===== config.mk =====
export PLATFORM = ihp-sg13g2
export DESIGN_NAME = riscv_pipe_ctrl
export DESIGN_NICKNAME = d
export VERILOG_FILES = /design/src/rtl/riscv_pipe_ctrl.sv
export SDC_FILE = /design/constraint.sdc
export NUM_CORES = 1
export LEC_CHECK = 0
export ABC_AREA = 1
export BUFFER_PORTS_ARGS = -buffer_cell sg13g2_buf_2
export CAP_MARGIN = 15
export CORE_MARGIN = 20
export CORE_UTILIZATION = 59
export CTS_BUF_LIST = sg13g2_buf_8 sg13g2_buf_16
export CTS_CLUSTER_DIAMETER = 40
export DETAILED_ROUTE_END_ITERATION = 10
export PLACE_DENSITY = 0.92
export SYNTH_ARGS = -nofsm -noshare
export SYNTH_HDL_FRONTEND = slang
export SYNTH_SLANG_ARGS = --single-unit

===== constraint.sdc =====
create_clock -name clk -period 3.7 [get_ports clk]
set_clock_uncertainty 0.05 [all_clocks]
set_input_delay 0.925 -clock clk [delete_from_list [all_inputs] [get_ports clk]]
set_output_delay 0.925 -clock clk [all_outputs]
set_load 0.03 [all_outputs]

===== src/rtl/riscv_pipe_ctrl.sv =====
// Pipeline sequencer for the 5-stage RISC-V core: per-stage enables and bubbles,
// with priority memory wait > redirect > load-use, plus timeout flag and stall counter.
module riscv_pipe_ctrl #(
    parameter int REG_ADDR_W  = 5,
    parameter int MEM_TIMEOUT = 255,
    parameter int CNT_WIDTH   = 32
) (
    input  logic                  clk,
    input  logic                  reset_n,
    input  logic [REG_ADDR_W-1:0] id_rs1,
    input  logic [REG_ADDR_W-1:0] id_rs2,
    input  logic                  id_use_rs1,
    input  logic                  id_use_rs2,
    input  logic [REG_ADDR_W-1:0] ex_rd,
    input  logic                  ex_mem_read,
    input  logic                  ex_redirect,
    input  logic                  mem_req,
    input  logic                  mem_ready,
    output logic                  pc_en,
    output logic                  en_if_id,
    output logic                  en_id_ex,
    output logic                  en_ex_mem,
    output logic                  en_mem_wb,
    output logic                  bubble_if_id,
    output logic                  bubble_id_ex,
    output logic                  redirect_sel,
    output logic                  mem_timeout_err,
    output logic [CNT_WIDTH-1:0]  stall_cnt,
    output logic                  dbg_state
);
    typedef enum logic {RUN = 1'b0, MEM_WAIT = 1'b1} state_t;

    localparam logic [15:0] TIMEOUT = 16'(MEM_TIMEOUT);

    state_t               state_q;
    logic                 pending_q;
    logic [15:0]          wait_cnt_q, wait_cnt_d;
    logic                 err_q;
    logic [CNT_WIDTH-1:0] stall_cnt_q, stall_cnt_d;

    logic mem_stall, load_use, redirect;

    assign mem_stall = mem_req & ~mem_ready;
    assign redirect  = ex_redirect | pending_q;
    assign load_use  = ex_mem_read && (ex_rd != '0) &&
                       ((id_use_rs1 && (id_rs1 == ex_rd)) ||
                        (id_use_rs2 && (id_rs2 == ex_rd)));

    // The release cycle out of MEM_WAIT is evaluated exactly like RUN, so the
    // control outputs need only the stall condition, not the state itself.
    always_comb begin
        pc_en        = 1'b0;
        en_if_id     = 1'b0;
        en_id_ex     = 1'b0;
        en_ex_mem    = 1'b0;
        en_mem_wb    = 1'b0;
        bubble_if_id = 1'b0;
        bubble_id_ex = 1'b0;
        redirect_sel = 1'b0;
        if (reset_n && !mem_stall) begin
            en_id_ex  = 1'b1;
            en_ex_mem = 1'b1;
            en_mem_wb = 1'b1;
            if (redirect) begin
                pc_en        = 1'b1;
                en_if_id     = 1'b1;
                bubble_if_id = 1'b1;
                bubble_id_ex = 1'b1;
                redirect_sel = 1'b1;
            end else if (load_use) begin
                bubble_id_ex = 1'b1;
            end else begin
                pc_en    = 1'b1;
                en_if_id = 1'b1;
            end
        end
    end

    always_comb begin
        wait_cnt_d = '0;
        if (mem_stall) begin
            if (state_q == RUN)
                wait_cnt_d = 16'd1;
            else if (wait_cnt_q < TIMEOUT)
                wait_cnt_d = wait_cnt_q + 16'd1;
            else
                wait_cnt_d = wait_cnt_q;
        end
        stall_cnt_d = stall_cnt_q;
        if (!pc_en && (stall_cnt_q != '1))
            stall_cnt_d = stall_cnt_q + 1'b1;
    end

    always_ff @(posedge clk or negedge reset_n) begin
        if (!reset_n) begin
            state_q     <= RUN;
            pending_q   <= 1'b0;
            wait_cnt_q  <= '0;
            err_q       <= 1'b0;
            stall_cnt_q <= '0;
        end else begin
            wait_cnt_q  <= wait_cnt_d;
            stall_cnt_q <= stall_cnt_d;
            if (mem_stall) begin
                state_q <= MEM_WAIT;
                // A redirect seen while frozen is remembered and issued on release.
                if (ex_redirect)
                    pending_q <= 1'b1;
                if ((state_q == MEM_WAIT) && (wait_cnt_q == TIMEOUT))
                    err_q <= 1'b1;
            end else begin
                state_q <= RUN;
                if (redirect)
                    pending_q <= 1'b0;
            end
        end
    end

    assign mem_timeout_err = err_q;
    assign stall_cnt       = stall_cnt_q;
    assign dbg_state       = state_q;
endmodule


===== ihp-sg13g2_excerpts/config.mk =====
# Excerpt of ihp-sg13g2/config.mk
# The design's config.mk overrides what is set with ?=.
export DONT_USE_CELLS += \
sg13g2_lgcp_1 \
sg13g2_sighold \
sg13g2_slgcp_1 \
sg13g2_dfrbp_2
export CORE_MARGIN ?= 17.5
export PLACE_DENSITY ?= 0.65
export MIN_ROUTING_LAYER    ?= Metal2
export MAX_ROUTING_LAYER    ?= Metal5

===== ihp-sg13g2_excerpts/tech.lef =====
# Excerpt of ihp-sg13g2/lef/sg13g2_tech.lef
LAYER Metal2
  TYPE ROUTING ;
  DIRECTION VERTICAL ;
  PITCH 0.48 ;
  WIDTH 0.20 ;
END Metal2
LAYER Metal3
  TYPE ROUTING ;
  DIRECTION HORIZONTAL ;
  PITCH 0.42 ;
  WIDTH 0.20 ;
END Metal3
LAYER Metal4
  TYPE ROUTING ;
  DIRECTION VERTICAL ;
  PITCH 0.48 ;
  WIDTH 0.20 ;
END Metal4
LAYER Metal5
  TYPE ROUTING ;
  DIRECTION HORIZONTAL ;
  PITCH 0.42 ;
  WIDTH 0.20 ;
END Metal5
# Excerpt of ihp-sg13g2/lef/sg13g2_stdcell.lef
SITE CoreSite
  CLASS CORE ;
  SIZE 0.48 BY 3.78 ;
END CoreSite

===== ihp-sg13g2_excerpts/setRC.tcl =====
# Excerpt of ihp-sg13g2/setRC.tcl
# kohm/um and pF/um, for estimates until the routed wires are extracted.
set_layer_rc -layer Metal2 -resistance 2.53519E-03 -capacitance 1.69121E-04
set_layer_rc -layer Metal3 -resistance 1.54329E-03 -capacitance 1.82832E-04
set_layer_rc -layer Metal4 -resistance 6.31424E-04 -capacitance 1.66454E-04
set_layer_rc -layer Metal5 -resistance 6.84051E-04 -capacitance 8.57431E-05
set_wire_rc -signal -resistance 2.07259E-03 -capacitance 1.73072E-04
set_wire_rc -clock -resistance 2.48603E-03 -capacitance 1.44812E-04

===== ihp-sg13g2_excerpts/cells.lib =====
/* Excerpt of the cell library that the flow read, with its values unchanged. It holds, for a
   selection of cell families, the type with the most total area after synthesis (run 1). Some cells
   of the worst setup path after synthesis (run 1) are included. Delay tables are given for some
   arcs of that path, cut to the rows and columns near its slews and loads. Where several tables fit
   an arc's edges, the slowest sets its delay; tables that set no delay on this path are left out.
   Everything else is left out. */
/* ihp-sg13g2/lib/sg13g2_stdcell_typ_1p20V_25C.lib */
library (sg13g2_stdcell_typ_1p20V_25C) {
  delay_model : table_lookup;
  capacitive_load_unit (1,pf);
  leakage_power_unit : "1pW";
  time_unit : "1ns";
  voltage_unit : "1V";
  nom_temperature : 25;
  nom_voltage : 1.2;
  operating_conditions (sg13g2_stdcell_typ_1p20V_25C) {
    process : 1;
    temperature : 25;
    voltage : 1.2;
  }
  lu_table_template (TIMING_DELAY_7x7ds1) {
    variable_1 : input_net_transition;
    variable_2 : total_output_net_capacitance;
  }
  cell (sg13g2_a21oi_1) {
    area : 9.072;
    pin (Y) {
      direction : "output";
      function : "!((A1*A2)+B1)";
      timing () {
        related_pin : "B1";
        timing_sense : negative_unate;
        timing_type : combinational;
        when : "(A1 * !A2)";
        cell_fall (TIMING_DELAY_7x7ds1) {
          index_1 ("0.174, 0.3294, 0.6408");
          index_2 ("0.001, 0.0234, 0.039");
          values ( \
            "0.0556424, 0.155019, 0.199287", \
            "0.0705636, 0.206756, 0.263456", \
            "0.0902977, 0.282609, 0.35997" \
          );
        }
      }
    }
    pin (A1) {
      direction : "input";
      capacitance : 0.00301392;
    }
    pin (A2) {
      direction : "input";
      capacitance : 0.00304949;
    }
    pin (B1) {
      direction : "input";
      capacitance : 0.00287829;
    }
  }
  cell (sg13g2_buf_1) {
    area : 7.2576;
    pin (X) {
      direction : "output";
      function : "A";
      timing () {
        related_pin : "A";
        timing_sense : positive_unate;
        timing_type : combinational;
        cell_rise (TIMING_DELAY_7x7ds1) {
          index_1 ("0.174, 0.3294, 0.6408");
          index_2 ("0.0234, 0.039");
          values ( \
            "0.170779, 0.214343", \
            "0.202704, 0.246186", \
            "0.249008, 0.292117" \
          );
        }
      }
    }
    pin (A) {
      direction : "input";
      capacitance : 0.00226339;
    }
  }
  cell (sg13g2_dfrbpq_1) {
    area : 48.9888;
    cell_leakage_power : 510.516;
    pin (Q) {
      direction : "output";
      function : "IQ";
    }
    pin (CLK) {
      direction : "input";
      capacitance : 0.00276968;
    }
    pin (D) {
      direction : "input";
      capacitance : 0.00141962;
    }
    pin (RESET_B) {
      direction : "input";
      capacitance : 0.00508666;
    }
    ff (IQ,IQN) {
      clear : "RESET_B'";
      clocked_on : "CLK";
      next_state : "D";
    }
  }
  cell (sg13g2_inv_1) {
    area : 5.4432;
    pin (Y) {
      direction : "output";
      function : "!(A)";
      timing () {
        related_pin : "A";
        timing_sense : negative_unate;
        timing_type : combinational;
        cell_rise (TIMING_DELAY_7x7ds1) {
          index_1 ("0.0186, 0.0966, 0.174, 0.3294");
          index_2 ("0.001, 0.0234, 0.039, 0.0648");
          values ( \
            "0.0205647, 0.0848969, 0.128137, 0.199515", \
            "0.0398334, 0.127379, 0.172342, 0.243951", \
            "0.0494593, 0.16103, 0.211237, 0.285953", \
            "0.06145, 0.213087, 0.276414, 0.363301" \
          );
        }
      }
    }
    pin (A) {
      direction : "input";
      capacitance : 0.00286745;
    }
  }
  cell (sg13g2_nand2_1) {
    area : 7.2576;
    cell_leakage_power : 81.2456;
    pin (Y) {
      direction : "output";
      function : "!(A*B)";
      timing () {
        related_pin : "A";
        timing_sense : negative_unate;
        timing_type : combinational;
        cell_fall (TIMING_DELAY_7x7ds1) {
          index_1 ("0.0186, 0.0966");
          index_2 ("0.001, 0.0234");
          values ( \
            "0.0301493, 0.124142", \
            "0.0529312, 0.165599" \
          );
        }
      }
    }
    pin (A) {
      direction : "input";
      capacitance : 0.00288593;
    }
    pin (B) {
      direction : "input";
      capacitance : 0.00297812;
    }
  }
  cell (sg13g2_nor2_1) {
    area : 7.2576;
    pin (Y) {
      direction : "output";
      function : "!(A+B)";
      timing () {
        related_pin : "B";
        timing_sense : negative_unate;
        timing_type : combinational;
        cell_rise (TIMING_DELAY_7x7ds1) {
          index_1 ("0.0186, 0.0966, 0.174");
          index_2 ("0.0234, 0.039");
          values ( \
            "0.167884, 0.257977", \
            "0.203188, 0.293381", \
            "0.236449, 0.327929" \
          );
        }
      }
    }
    pin (A) {
      direction : "input";
      capacitance : 0.00304068;
    }
    pin (B) {
      direction : "input";
      capacitance : 0.00291906;
    }
  }
  cell (sg13g2_nor2b_1) {
    area : 9.072;
    pin (Y) {
      direction : "output";
      function : "!(A+!B_N)";
      timing () {
        related_pin : "B_N";
        timing_sense : positive_unate;
        timing_type : combinational;
        cell_fall (TIMING_DELAY_7x7ds1) {
          index_1 ("0.0186, 0.0966");
          index_2 ("0.001, 0.0234");
          values ( \
            "0.0589287, 0.112919", \
            "0.0923238, 0.147495" \
          );
        }
      }
    }
    pin (A) {
      direction : "input";
      capacitance : 0.00292348;
    }
    pin (B_N) {
      direction : "input";
      capacitance : 0.00226593;
    }
  }
  cell (sg13g2_xnor2_1) {
    area : 14.5152;
    cell_leakage_power : 194.767;
    pin (Y) {
      direction : "output";
      function : "!(A^B)";
    }
    pin (A) {
      direction : "input";
      capacitance : 0.00562179;
    }
    pin (B) {
      direction : "input";
      capacitance : 0.00508831;
    }
  }
}

* Use of the excerpt's cells after synthesis (run 1)
** Instances and area
- dfrbpq_1 :: number 51, area 2498.4 µm²
- nand2_1 :: number 103, area 747.5 µm²
- xnor2_1 :: number 15, area 217.7 µm²
- nor2_1 :: number 28, area 203.2 µm²
- inv_1 :: number 32, area 174.2 µm²
- nor2b_1 :: number 17, area 154.2 µm²
- a21oi_1 :: number 13, area 117.9 µm²
- buf_1 :: number 5, area 36.3 µm²
- types not in the excerpt (16) :: number 67, area 763.7 µm²
- total :: number 331, area 4913.2 µm²

* Cell delays on the worst setup path before layout (run 1)
Ideal clock, no wire load.
** Launch
- Kind :: input to output
- Input arrival :: 0.9250 ns
** Arcs
- nor2b_1 :: pins B_N->Y, edge in and out fall->fall, input slew 0.0000 ns, fanout 3, load capacitance 0.0071 pF, arc delay 0.0656 ns, arrival at the output 0.9906 ns
- inv_1 :: pins A->Y, edge in and out fall->rise, input slew 0.0354 ns, fanout 3, load capacitance 0.0089 pF, arc delay 0.0491 ns, arrival at the output 1.0396 ns
- nand2_1 :: pins A->Y, edge in and out rise->fall, input slew 0.0467 ns, fanout 3, load capacitance 0.0085 pF, arc delay 0.0719 ns, arrival at the output 1.1116 ns
- nor2_1 :: pins B->Y, edge in and out fall->rise, input slew 0.0638 ns, fanout 3, load capacitance 0.0352 pF, arc delay 0.2568 ns, arrival at the output 1.3683 ns
- a21oi_1 :: pins B1->Y, edge in and out rise->fall, input slew 0.3028 ns, fanout 5, load capacitance 0.0164 pF, arc delay 0.1572 ns, arrival at the output 1.5256 ns
- inv_1 :: pins A->Y, edge in and out fall->rise, input slew 0.1249 ns, fanout 5, load capacitance 0.0413 pF, arc delay 0.1931 ns, arrival at the output 1.7187 ns
- buf_1 :: pins A->X, edge in and out rise->rise, input slew 0.1822 ns, fanout 1, load capacitance 0.0300 pF, arc delay 0.1909 ns, arrival at the output 1.9096 ns
** At the end point
- Arrival time :: 1.9096 ns
- Required time :: 2.7250 ns
- Slack :: 0.8154 ns

==> flow_summary.yaml, run 1 <==
timing:
  drv_fanout: 0
  max_freq_ghz: 0.337
  maxSlewViolCount: 0
  period_share_pct: 80.1
  finalSetupViolCount: 0
  rsz0062_at_grt: "false"
  period_minus_slack_ns: 2.96
  final.setup.tns_ns: 0
  slew_headroom_pct: 88.6
  hold_violations: 0
  worst_pin_slew_ns: 0.287
  hold_slack_ns: 0.227
setup_path:
  slowest_stage: "a21oi_1"
  required_ns: 2.72
  cp-start-kind: "input port"
  cp.arrival_ns: 1.99
  path_cells: "buf_2 -> inv_1 -> a221oi_1 -> nand4_1 -> nand2_1 -> nand2_1 -> a21oi_1 -> inv_1 -> buf_2"
  end_kind: "primary output"
  crit_type: "input port to primary output"
  slowest_delay_ns: 0.20
  path_max_fanout: 5
cells_and_area:
  layout_commonest_cell: "nand2_1"
  layout_common_cells: "103 x nand2_1, 64 x buf_2, 51 x dfrbpq_1"
  final_area_um2: 5740
  diodes: 0
  final_cells: 416
  drive_gt1_share_pct: 19.7
  fin_nets: 436
  syn2layout_area_growth_pct: 16.8
clock_tree:
  clk_pin_slew_ns: 0.03
  cts_root_buf: "buf_8"
  cts_resized: 0
  numCtsBuffers: 9
  h-tree-depth: 3
  cts_hold_buffers: 0
  clock_sinks: 51
  postCtsSetupBuffers: 0
  cts_tree: "built"
  cts.path.max_buffers: 2
  clock_latency_ns: 0.17
synth:
  synth_cells: 331
  netlist_top_cells_area: "dfrbpq_1 51%, nand2_1 15%, xnor2_1 4.4%"
  synth_xor_area_share_pct: 7.39
  syn_nets: 354
  synth-compound-area-share_pct: 4.13
  synth_warnings: 1
  synth_area_um2: 4910
  synth_mux_area_share_pct: 0
  synth-seq-cells: 51
  synth_top_area_share_pct: 50.9
  synth_comb_area_leader: "simple AND/OR/NAND/NOR gates"
  yosysTopAreaCell: "dfrbpq_1"
  yosysSeqAreaShare_pct: 50.9
  synthSimpleGateAreaFrac_pct: 31.7
  synth_cell_types: 24
  synth_area_per_cell_um2: 14.8
min_path:
  worstHoldPathType: "register to register"
global_route:
  grt_usage_pct: 7.64
  overflow: 0
  grt_pass1_vias: 2330
  antenna_found_initial: 0
  grt_max_degree: 9
  grt_pass1_wl_um: 14900
pwr:
  power_mw: 1.27
  p_per_area_nw_per_um2: 222
  leakage_nw: 167
  vdd_drop_max_mv: 3.71
placement:
  dp_hpwl_um: 7470
  gp_congestion: 0.489
  dp.cells: 402
  port_buffers: 64
  placed_area_um2: 5500
route:
  drtIter0Drc: 193
  dr.pass1.iters: 4
  wirelength_um: 9290
  antenna_left: 0
  num_vias: 2380
  drc: 0
  wl_per_cell_um: 22.3
  via_per_inst: 5.72
floorplanning:
  die-area_um2: 17200
  taps: 0
  core_um2: 7890
  rows: 23
  io_pins: 65
  dieHeight_um: 131
  die_w_um: 131
  initial_utilization_pct: 62.3
job:
  drv_cap: 0
run_status:
  outcome: "finished, final reports clean"
## flip-flops by register name, indices dropped and copies added (netlist names)
name	flops
pending_q	1
stall_cnt	32
mem_timeout_err	1
wait_cnt_q	16
dbg_state	1
## area by class of cell
type / instances / area [um^2]
inverters: 32 / 174
repair buffers: 81 / 704
fillers: 370 / 2150
flip-flops and latches: 51 / 2500
clock inverters: 5 / 27.2
clock buffers: 9 / 212
multi-input cells: 238 / 2120
## metal layers
metal   up-vias  wire, um  part of all wire (%)  track usage, %
Metal1     1247         -                     -               -
Metal2     1042      5520                    59            22.2
Metal3       91      3230                    35            9.72
Metal4        0       536                   5.8           0.271
Metal5        -         0                     0               0
## cell usage after synthesis (all sizes together)
library cell / count
nor3: 14
nand2: 109
o21ai: 3
nand3: 7
and2: 3
xnor2: 15
a22oi: 4
and3: 1
inv: 32
a21oi: 13
nor2: 28
buf: 10
nand4: 8
a221oi: 1
dfrbpq: 51
nor4: 2
xor2: 10
nor2b: 17
nand2b: 3
## power by group
group	internal, mW	switching [mW]
clock	0.183	0.132
combinational	0.0565	0.0937
sequential	0.786	0.0206
total	1.03	0.247
## final timing paths
kind                                start             end  slack, ns  cells past startpoint
hold reg to reg            wait_cnt_q[10]  wait_cnt_q[10]       0.23                      1
hold / removal             wait_cnt_q[10]  wait_cnt_q[10]       0.23                      1
setup reg to reg             stall_cnt[6]   stall_cnt[15]       0.95                     13
max in group asynchronous         reset_n    stall_cnt[2]       2.05                      4
setup / recovery                 ex_rd[4]           pc_en       0.74                      9
min in group asynchronous         reset_n   stall_cnt[15]       0.96                      1
## critical path, delay by kind of cell
kind | cells | cell delay, ns
compound gates | 2 | 0.35
simple gates | 3 | 0.27
buf+inv | 4 | 0.43
## kinds of logic (layout without fill, tap and decap cells)
| family | count (synthesis) | in the layout |
|---|---|---|
| AND/OR/NAND/NOR | 192 | 192 |
| flip-flops | 51 | 51 |
| buffers and inverters | 42 | 127 |
| XOR/XNOR | 25 | 25 |
| AO/OA/AOI/OAI | 21 | 21 |
## per-stage QoR
stage / util [%] / setup slack, ns
3_5_place_dp: 69.7 / 0.752
5_1_grt: 72.8 / 0.549
4_1_cts: 72.8 / 0.745
2_1_floorplan: - / 0.815
6_report: 72.8 / 0.736
3_3_place_gp: 69.7 / 0.860
(Power assumes the default switching activity.)
==> inputs of run 2 (changes only) <==
Settings changed: CORE_UTILIZATION 59 to 50, PLACE_DENSITY 0.92 to 0.83.
Clock period 3.7 ns to 2.4 ns, I/O delays scaled along.
==> run 2 against run 1 <==
  * Clock-buffer cell count stayed put
  * Sequential share of layout area down 0.12 points
  * Clock power grew 54%
  * Critical path type is now register to register
  * Largest cell class unchanged
==> flow_summary.yaml, run 2 (synthesized netlist as in run 1, its figures left out) <==
timing:
  maxSlewViolCount: 0
  slew_headroom_pct: 86.4
  finalSetupViolCount: 0
  hold_violations: 0
  period_minus_slack_ns: 2.18
  final.setup.tns_ns: 0
  period_share_pct: 90.7
  worst_pin_slew_ns: 0.341
  setup_ws_ns: 0.224
  drv_fanout: 0
  hold_slack_ns: 0.228
  rsz0062_at_grt: "false"
  max_freq_ghz: 0.460
pwr:
  comb_power_share_pct: 12.0
  power.switching_mw: 0.383
  p_per_area_nw_per_um2: 341
  leakage_nw: 256
  p_int_mw: 1.58
  vdd_drop_max_mv: 7.31
  clkPwrFrac_pct: 24.7
  power.share.switching_pct: 19.5
  power_mw: 1.96
  p_seq_share_pct: 63.3
route:
  wl_per_cell_um: 21.8
  drtIter0Drc: 105
  drc: 0
  via_per_inst: 5.48
  wirelength_um: 9110
  antenna_left: 0
  dr.pass1.iters: 4
  num_vias: 2291
floorplanning:
  die_w_um: 139
  core_um2: 9340
  taps: 0
  dieHeight_um: 139
  die-area_um2: 19400
  initial_utilization_pct: 52.6
  rows: 25
  io_pins: 65
cells_and_area:
  layout_commonest_cell: "nand2_1"
  largest_register_ffs: 32
  syn2layout_area_growth_pct: 17.2
  fin_nets: 438
  diodes: 0
  fill_cells: 494
  drive_gt1_share_pct: 19.9
  layout_common_cells: "103 x nand2_1, 65 x buf_2, 51 x dfrbpq_1"
setup_path:
  cp.arrival_ns: 2.18
  slowest_stage: "dfrbpq_1"
  crit_family: "simple AND/OR/NAND/NOR gates"
  required_ns: 2.41
  path_depth: 12
  path_cells: "nand2_2 -> nor3_2 -> nand4_1 -> nor3_2 -> nand3_1 -> nor3_1 -> nand3_1 -> nor3_1 -> nor2b_1 -> buf_1 -> nand2_1 -> nand2_1"
  r2r.worst_path.cells: 12
  slowest_delay_ns: 0.23
  ff2ff_setup_slack_ns: 0.22
  cp-startpoint: "stall_cnt[0]"
  crit_type: "register to register"
  path_max_fanout: 8
  critical_path_buf_inv_count: 1
  r2r-start: "stall_cnt[0]"
  end_kind: "register"
  cp-start-kind: "register"
placement:
  dp_hpwl_um: 7430
  place_ws_ns: 0.165
  port_buffers: 64
  gp_congestion: 0.495
clock_tree:
  cts_resized: 0
  cts.path.max_buffers: 2
  numCtsBuffers: 9
  h-tree-depth: 3
  clk_pin_slew_ns: 0.03
  cts_root_buf: "buf_8"
  cts_tree: "built"
  clock_latency_ns: 0.17
  clock_sinks: 51
global_route:
  grt_usage_pct: 6.69
  antenna_found_initial: 0
  overflow: 0
  grt_max_degree: 9
  grt_pass1_wl_um: 14700
  grt_pass1_vias: 2397
run_status:
  outcome: "finished, final reports clean"
min_path:
  min-delay-start: "wait_cnt_q[10]"
  worstHoldPathCells: 1
  worstHoldPathType: "register to register"
job:
  drv_cap: 0
==> run 2: through the flow <==
stage	utilization (%)	instances	area [um^2]
global placement	59.0	403	5510
global route	61.6	418	5760
detailed placement	59.0	403	5510
CTS	61.5	417	5750
finish	61.6	418	5760
floorplan	-	331	4910
==> run 2: final timing paths <==
| kind | end |
|---|---|
| min in group asynchronous | stall_cnt[11] |
| worst min-delay path | wait_cnt_q[10] |
| max in group asynchronous | stall_cnt[27] |
| worst min register to register | wait_cnt_q[10] |
| worst max register to register | stall_cnt[13] |
| worst max-delay path | stall_cnt[13] |
==> run 2: cell type report <==
type                            instances  area (um^2)  share of cell area [%]
Sequential cell                        51         2500                    43.4
Clock buffer                            9          212                    3.69
Timing Repair Buffer                   83          720                    12.5
Multi-Input combinational cell        238         2120                    36.9
Clock inverter                          5         27.2                   0.473
Inverter                               32          174                    3.03
==> run 2: routing by layer <==
metal / routed length, um / global-route usage, % / up-vias
Metal1: - / - / 1250
Metal5: 0 / 0 / -
Metal2: 5450 / 18.5 / 1004
Metal4: 202 / 0 / 0
Metal3: 3460 / 9.46 / 37
==> run 2: worst reg2reg max path, stage by stage (launching register included) <==
cell and delay [ns]:
dfrbpq_1 0.23, nand2_2 0.10, nor3_2 0.15, nand4_1 0.18, nor3_2 0.20, nand3_1 0.20
nor3_1 0.22, nand3_1 0.17, nor3_1 0.11, nor2b_1 0.16, buf_1 0.18, nand2_1 0.06
nand2_1 0.05
==> run 2: timing repair <==
item	4_1_cts	5_1_grt
setup buffers	0	1
endpoints found under the setup margin	0	7
hold buffers	0	0
==> run 2: power groups by stage <==
stage / sequential (mW) / combinational (mW) / clock (mW)
2_1_floorplan: 1.29 / 0.110 / 0
3_3_place_gp: 1.25 / 0.230 / 0
3_5_place_dp: 1.26 / 0.236 / 0
4_1_cts: 1.24 / 0.238 / 0.497
5_1_grt: 1.25 / 0.257 / 0.529
6_report: 1.24 / 0.236 / 0.484
==> inputs of run 3 (changes only) <==
Settings changed: SETUP_SLACK_MARGIN set to 0.3.
==> run 3 against run 2 <==
  * Power increased by 1.9%
  * Register-to-register slack improved by 0.15 ns
  * Global-route usage decreased by 0.13 points
  * Maximum frequency increased by 6.7%
  * Worst setup slack improved by 0.14 ns
  * Hold slack got worse by 0.0048 ns
  * Combinational power increased by 14%
  * Critical endpoint is now pc_en
  * Core utilization increased by 4.1 points
  * Largest cell class unchanged
  * Clock-buffer cell count unchanged
  * Sequential power about the same
==> flow_summary.yaml, run 3 (synthesized netlist as in run 1, its figures left out) <==
floorplanning:
  dieHeight_um: 139
  io_pins: 65
  die-area_um2: 19400
  die_w_um: 139
  rows: 25
  core_um2: 9340
  initial_utilization_pct: 52.6
  taps: 0
min_path:
  min_to: "wait_cnt_q[10]"
  min-delay-start: "wait_cnt_q[10]"
  worstHoldPathCells: 1
  worstHoldPathType: "register to register"
pwr:
  p_per_area_nw_per_um2: 326
  power.switching_mw: 0.396
  comb_power_share_pct: 13.4
  clkPwrFrac_pct: 24.4
  p_int_mw: 1.61
  leakage_nw: 238
  power.share.switching_pct: 19.8
  vdd_drop_max_mv: 2.96
  p_seq_share_pct: 62.3
  power_mw: 2.00
cells_and_area:
  diodes: 0
  multi_input_area_um2: 2160
  register_area_um2: 2500
  final_area_um2: 6140
  final_util_pct: 65.7
  largest_register_ffs: 32
  layout_commonest_cell: "nand2_1"
  drive_gt1_share_pct: 21.9
  fin_nets: 468
  final_cells: 448
  fill_cells: 469
  layout_common_cells: "102 x nand2_1, 63 x buf_2, 50 x dfrbpq_1"
  syn2layout_area_growth_pct: 24.9
route:
  wl_per_cell_um: 21.7
  via_per_inst: 5.45
  antenna_left: 0
  dr.pass1.iters: 4
  num_vias: 2441
  drc: 0
  wirelength_um: 9730
  drtIter0Drc: 132
setup_path:
  cp-start-kind: "input port"
  r2r.worst_path.cells: 12
  path_cells: "buf_16 -> inv_8 -> o21ai_1 -> a221oi_1 -> nand4_1 -> nand2_1 -> nand2_2 -> a21oi_2 -> inv_4 -> buf_8"
  path_max_fanout: 3
  slowest_stage: "nand4_1"
  required_ns: 1.75
  crit_type: "input port to primary output"
  critical_path_buf_inv_count: 4
  r2r_end: "stall_cnt[1]"
  end_kind: "primary output"
  crit_family: "compound AO/OA/AOI/OAI gates"
  ff2ff_setup_slack_ns: 0.37
  r2r-start: "stall_cnt[1]"
  slowest_delay_ns: 0.14
  cp.arrival_ns: 1.39
placement:
  dp_hpwl_um: 7320
  dp.cells: 407
  port_buffers: 64
  placed_area_um2: 5550
  place_ws_ns: 0.250
  gp_congestion: 0.589
timing:
  slew_headroom_pct: 90.3
  period_share_pct: 85.0
  finalSetupViolCount: 0
  setup_ws_ns: 0.361
  hold_violations: 0
  final.setup.tns_ns: 0
  worst_pin_slew_ns: 0.242
  hold_slack_ns: 0.223
  period_minus_slack_ns: 2.04
  max_freq_ghz: 0.490
  rsz0062_at_grt: "true"
  drv_fanout: 0
  maxSlewViolCount: 0
global_route:
  grt_max_degree: 9
  grt_usage_pct: 6.56
  overflow: 0
  grt_pass1_vias: 2368
  antenna_found_initial: 0
  grt_pass1_wl_um: 14400
clock_tree:
  cts_tree: "built"
  clock_latency_ns: 0.17
  numCtsBuffers: 9
  clock_sinks: 51
  cts_root_buf: "buf_8"
  h-tree-depth: 3
  cts.path.max_buffers: 2
  clk_pin_slew_ns: 0.03
job:
  drv_cap: 0
run_status:
  outcome: "finished, final reports clean"
## run 3: area by class of cell
cell class	instances	area share, %
inverters	32	3.25
multi-input cells	238	35.2
clock inverters	5	0.444
flip-flops and latches	51	40.7
repair buffers	113	16.9
clock buffers	9	3.46
## run 3: worst max path at each step
stage / to / from / slack (ns) / cells after the start
floorplan: pc_en / mem_req / 0.37 / 7
global placement: en_if_id / ex_rd[3] / 0.27 / 10
detailed placement: en_if_id / id_rs2[1] / 0.25 / 10
CTS: en_if_id / id_rs2[1] / 0.31 / 10
global route: stall_cnt[5] / stall_cnt[1] / 0.24 / 12
finish: pc_en / id_rs2[1] / 0.36 / 10
## run 3: worst reg2reg max path, stage delays in order, from the launching register on
cell and delay [ns]:
dfrbpq_1 0.22, nand2_2 0.09, nor3_2 0.15, nand4_1 0.20
nor3_2 0.18, nand4_1 0.19, nor3_2 0.16, nand4_1 0.22
nand2_2 0.12, buf_2 0.11, buf_1 0.10, nand2_1 0.07
nand2_1 0.05
## run 3: what timing repair did
item / 4_1_cts / 5_1_grt
resized for setup: 0 / 24
hold buffers: 0 / 0
setup buffers: 2 / 25
gates cloned: 0 / 0
pin swaps: 2 / 16
endpoints found under the setup margin: 11 / 31
## run 3: metal layers
layer / wire length [um] / vias up / GRT usage, %
Metal1: - / 1318 / -
Metal2: 5280 / 1076 / 16.4
Metal3: 4170 / 47 / 10.6
Metal4: 279 / 0 / 0
Metal5: 0 / - / 0
## run 3: power by group through the flow
| stage | combinational [mW] | clock [mW] | sequential, mW |
|---|---|---|---|
| 2_1_floorplan | 0.111 | 0 | 1.29 |
| 5_1_grt | 0.289 | 0.525 | 1.25 |
| 3_3_place_gp | 0.234 | 0 | 1.25 |
| 6_report | 0.268 | 0.487 | 1.25 |
| 4_1_cts | 0.243 | 0.499 | 1.24 |
| 3_5_place_dp | 0.241 | 0 | 1.26 |
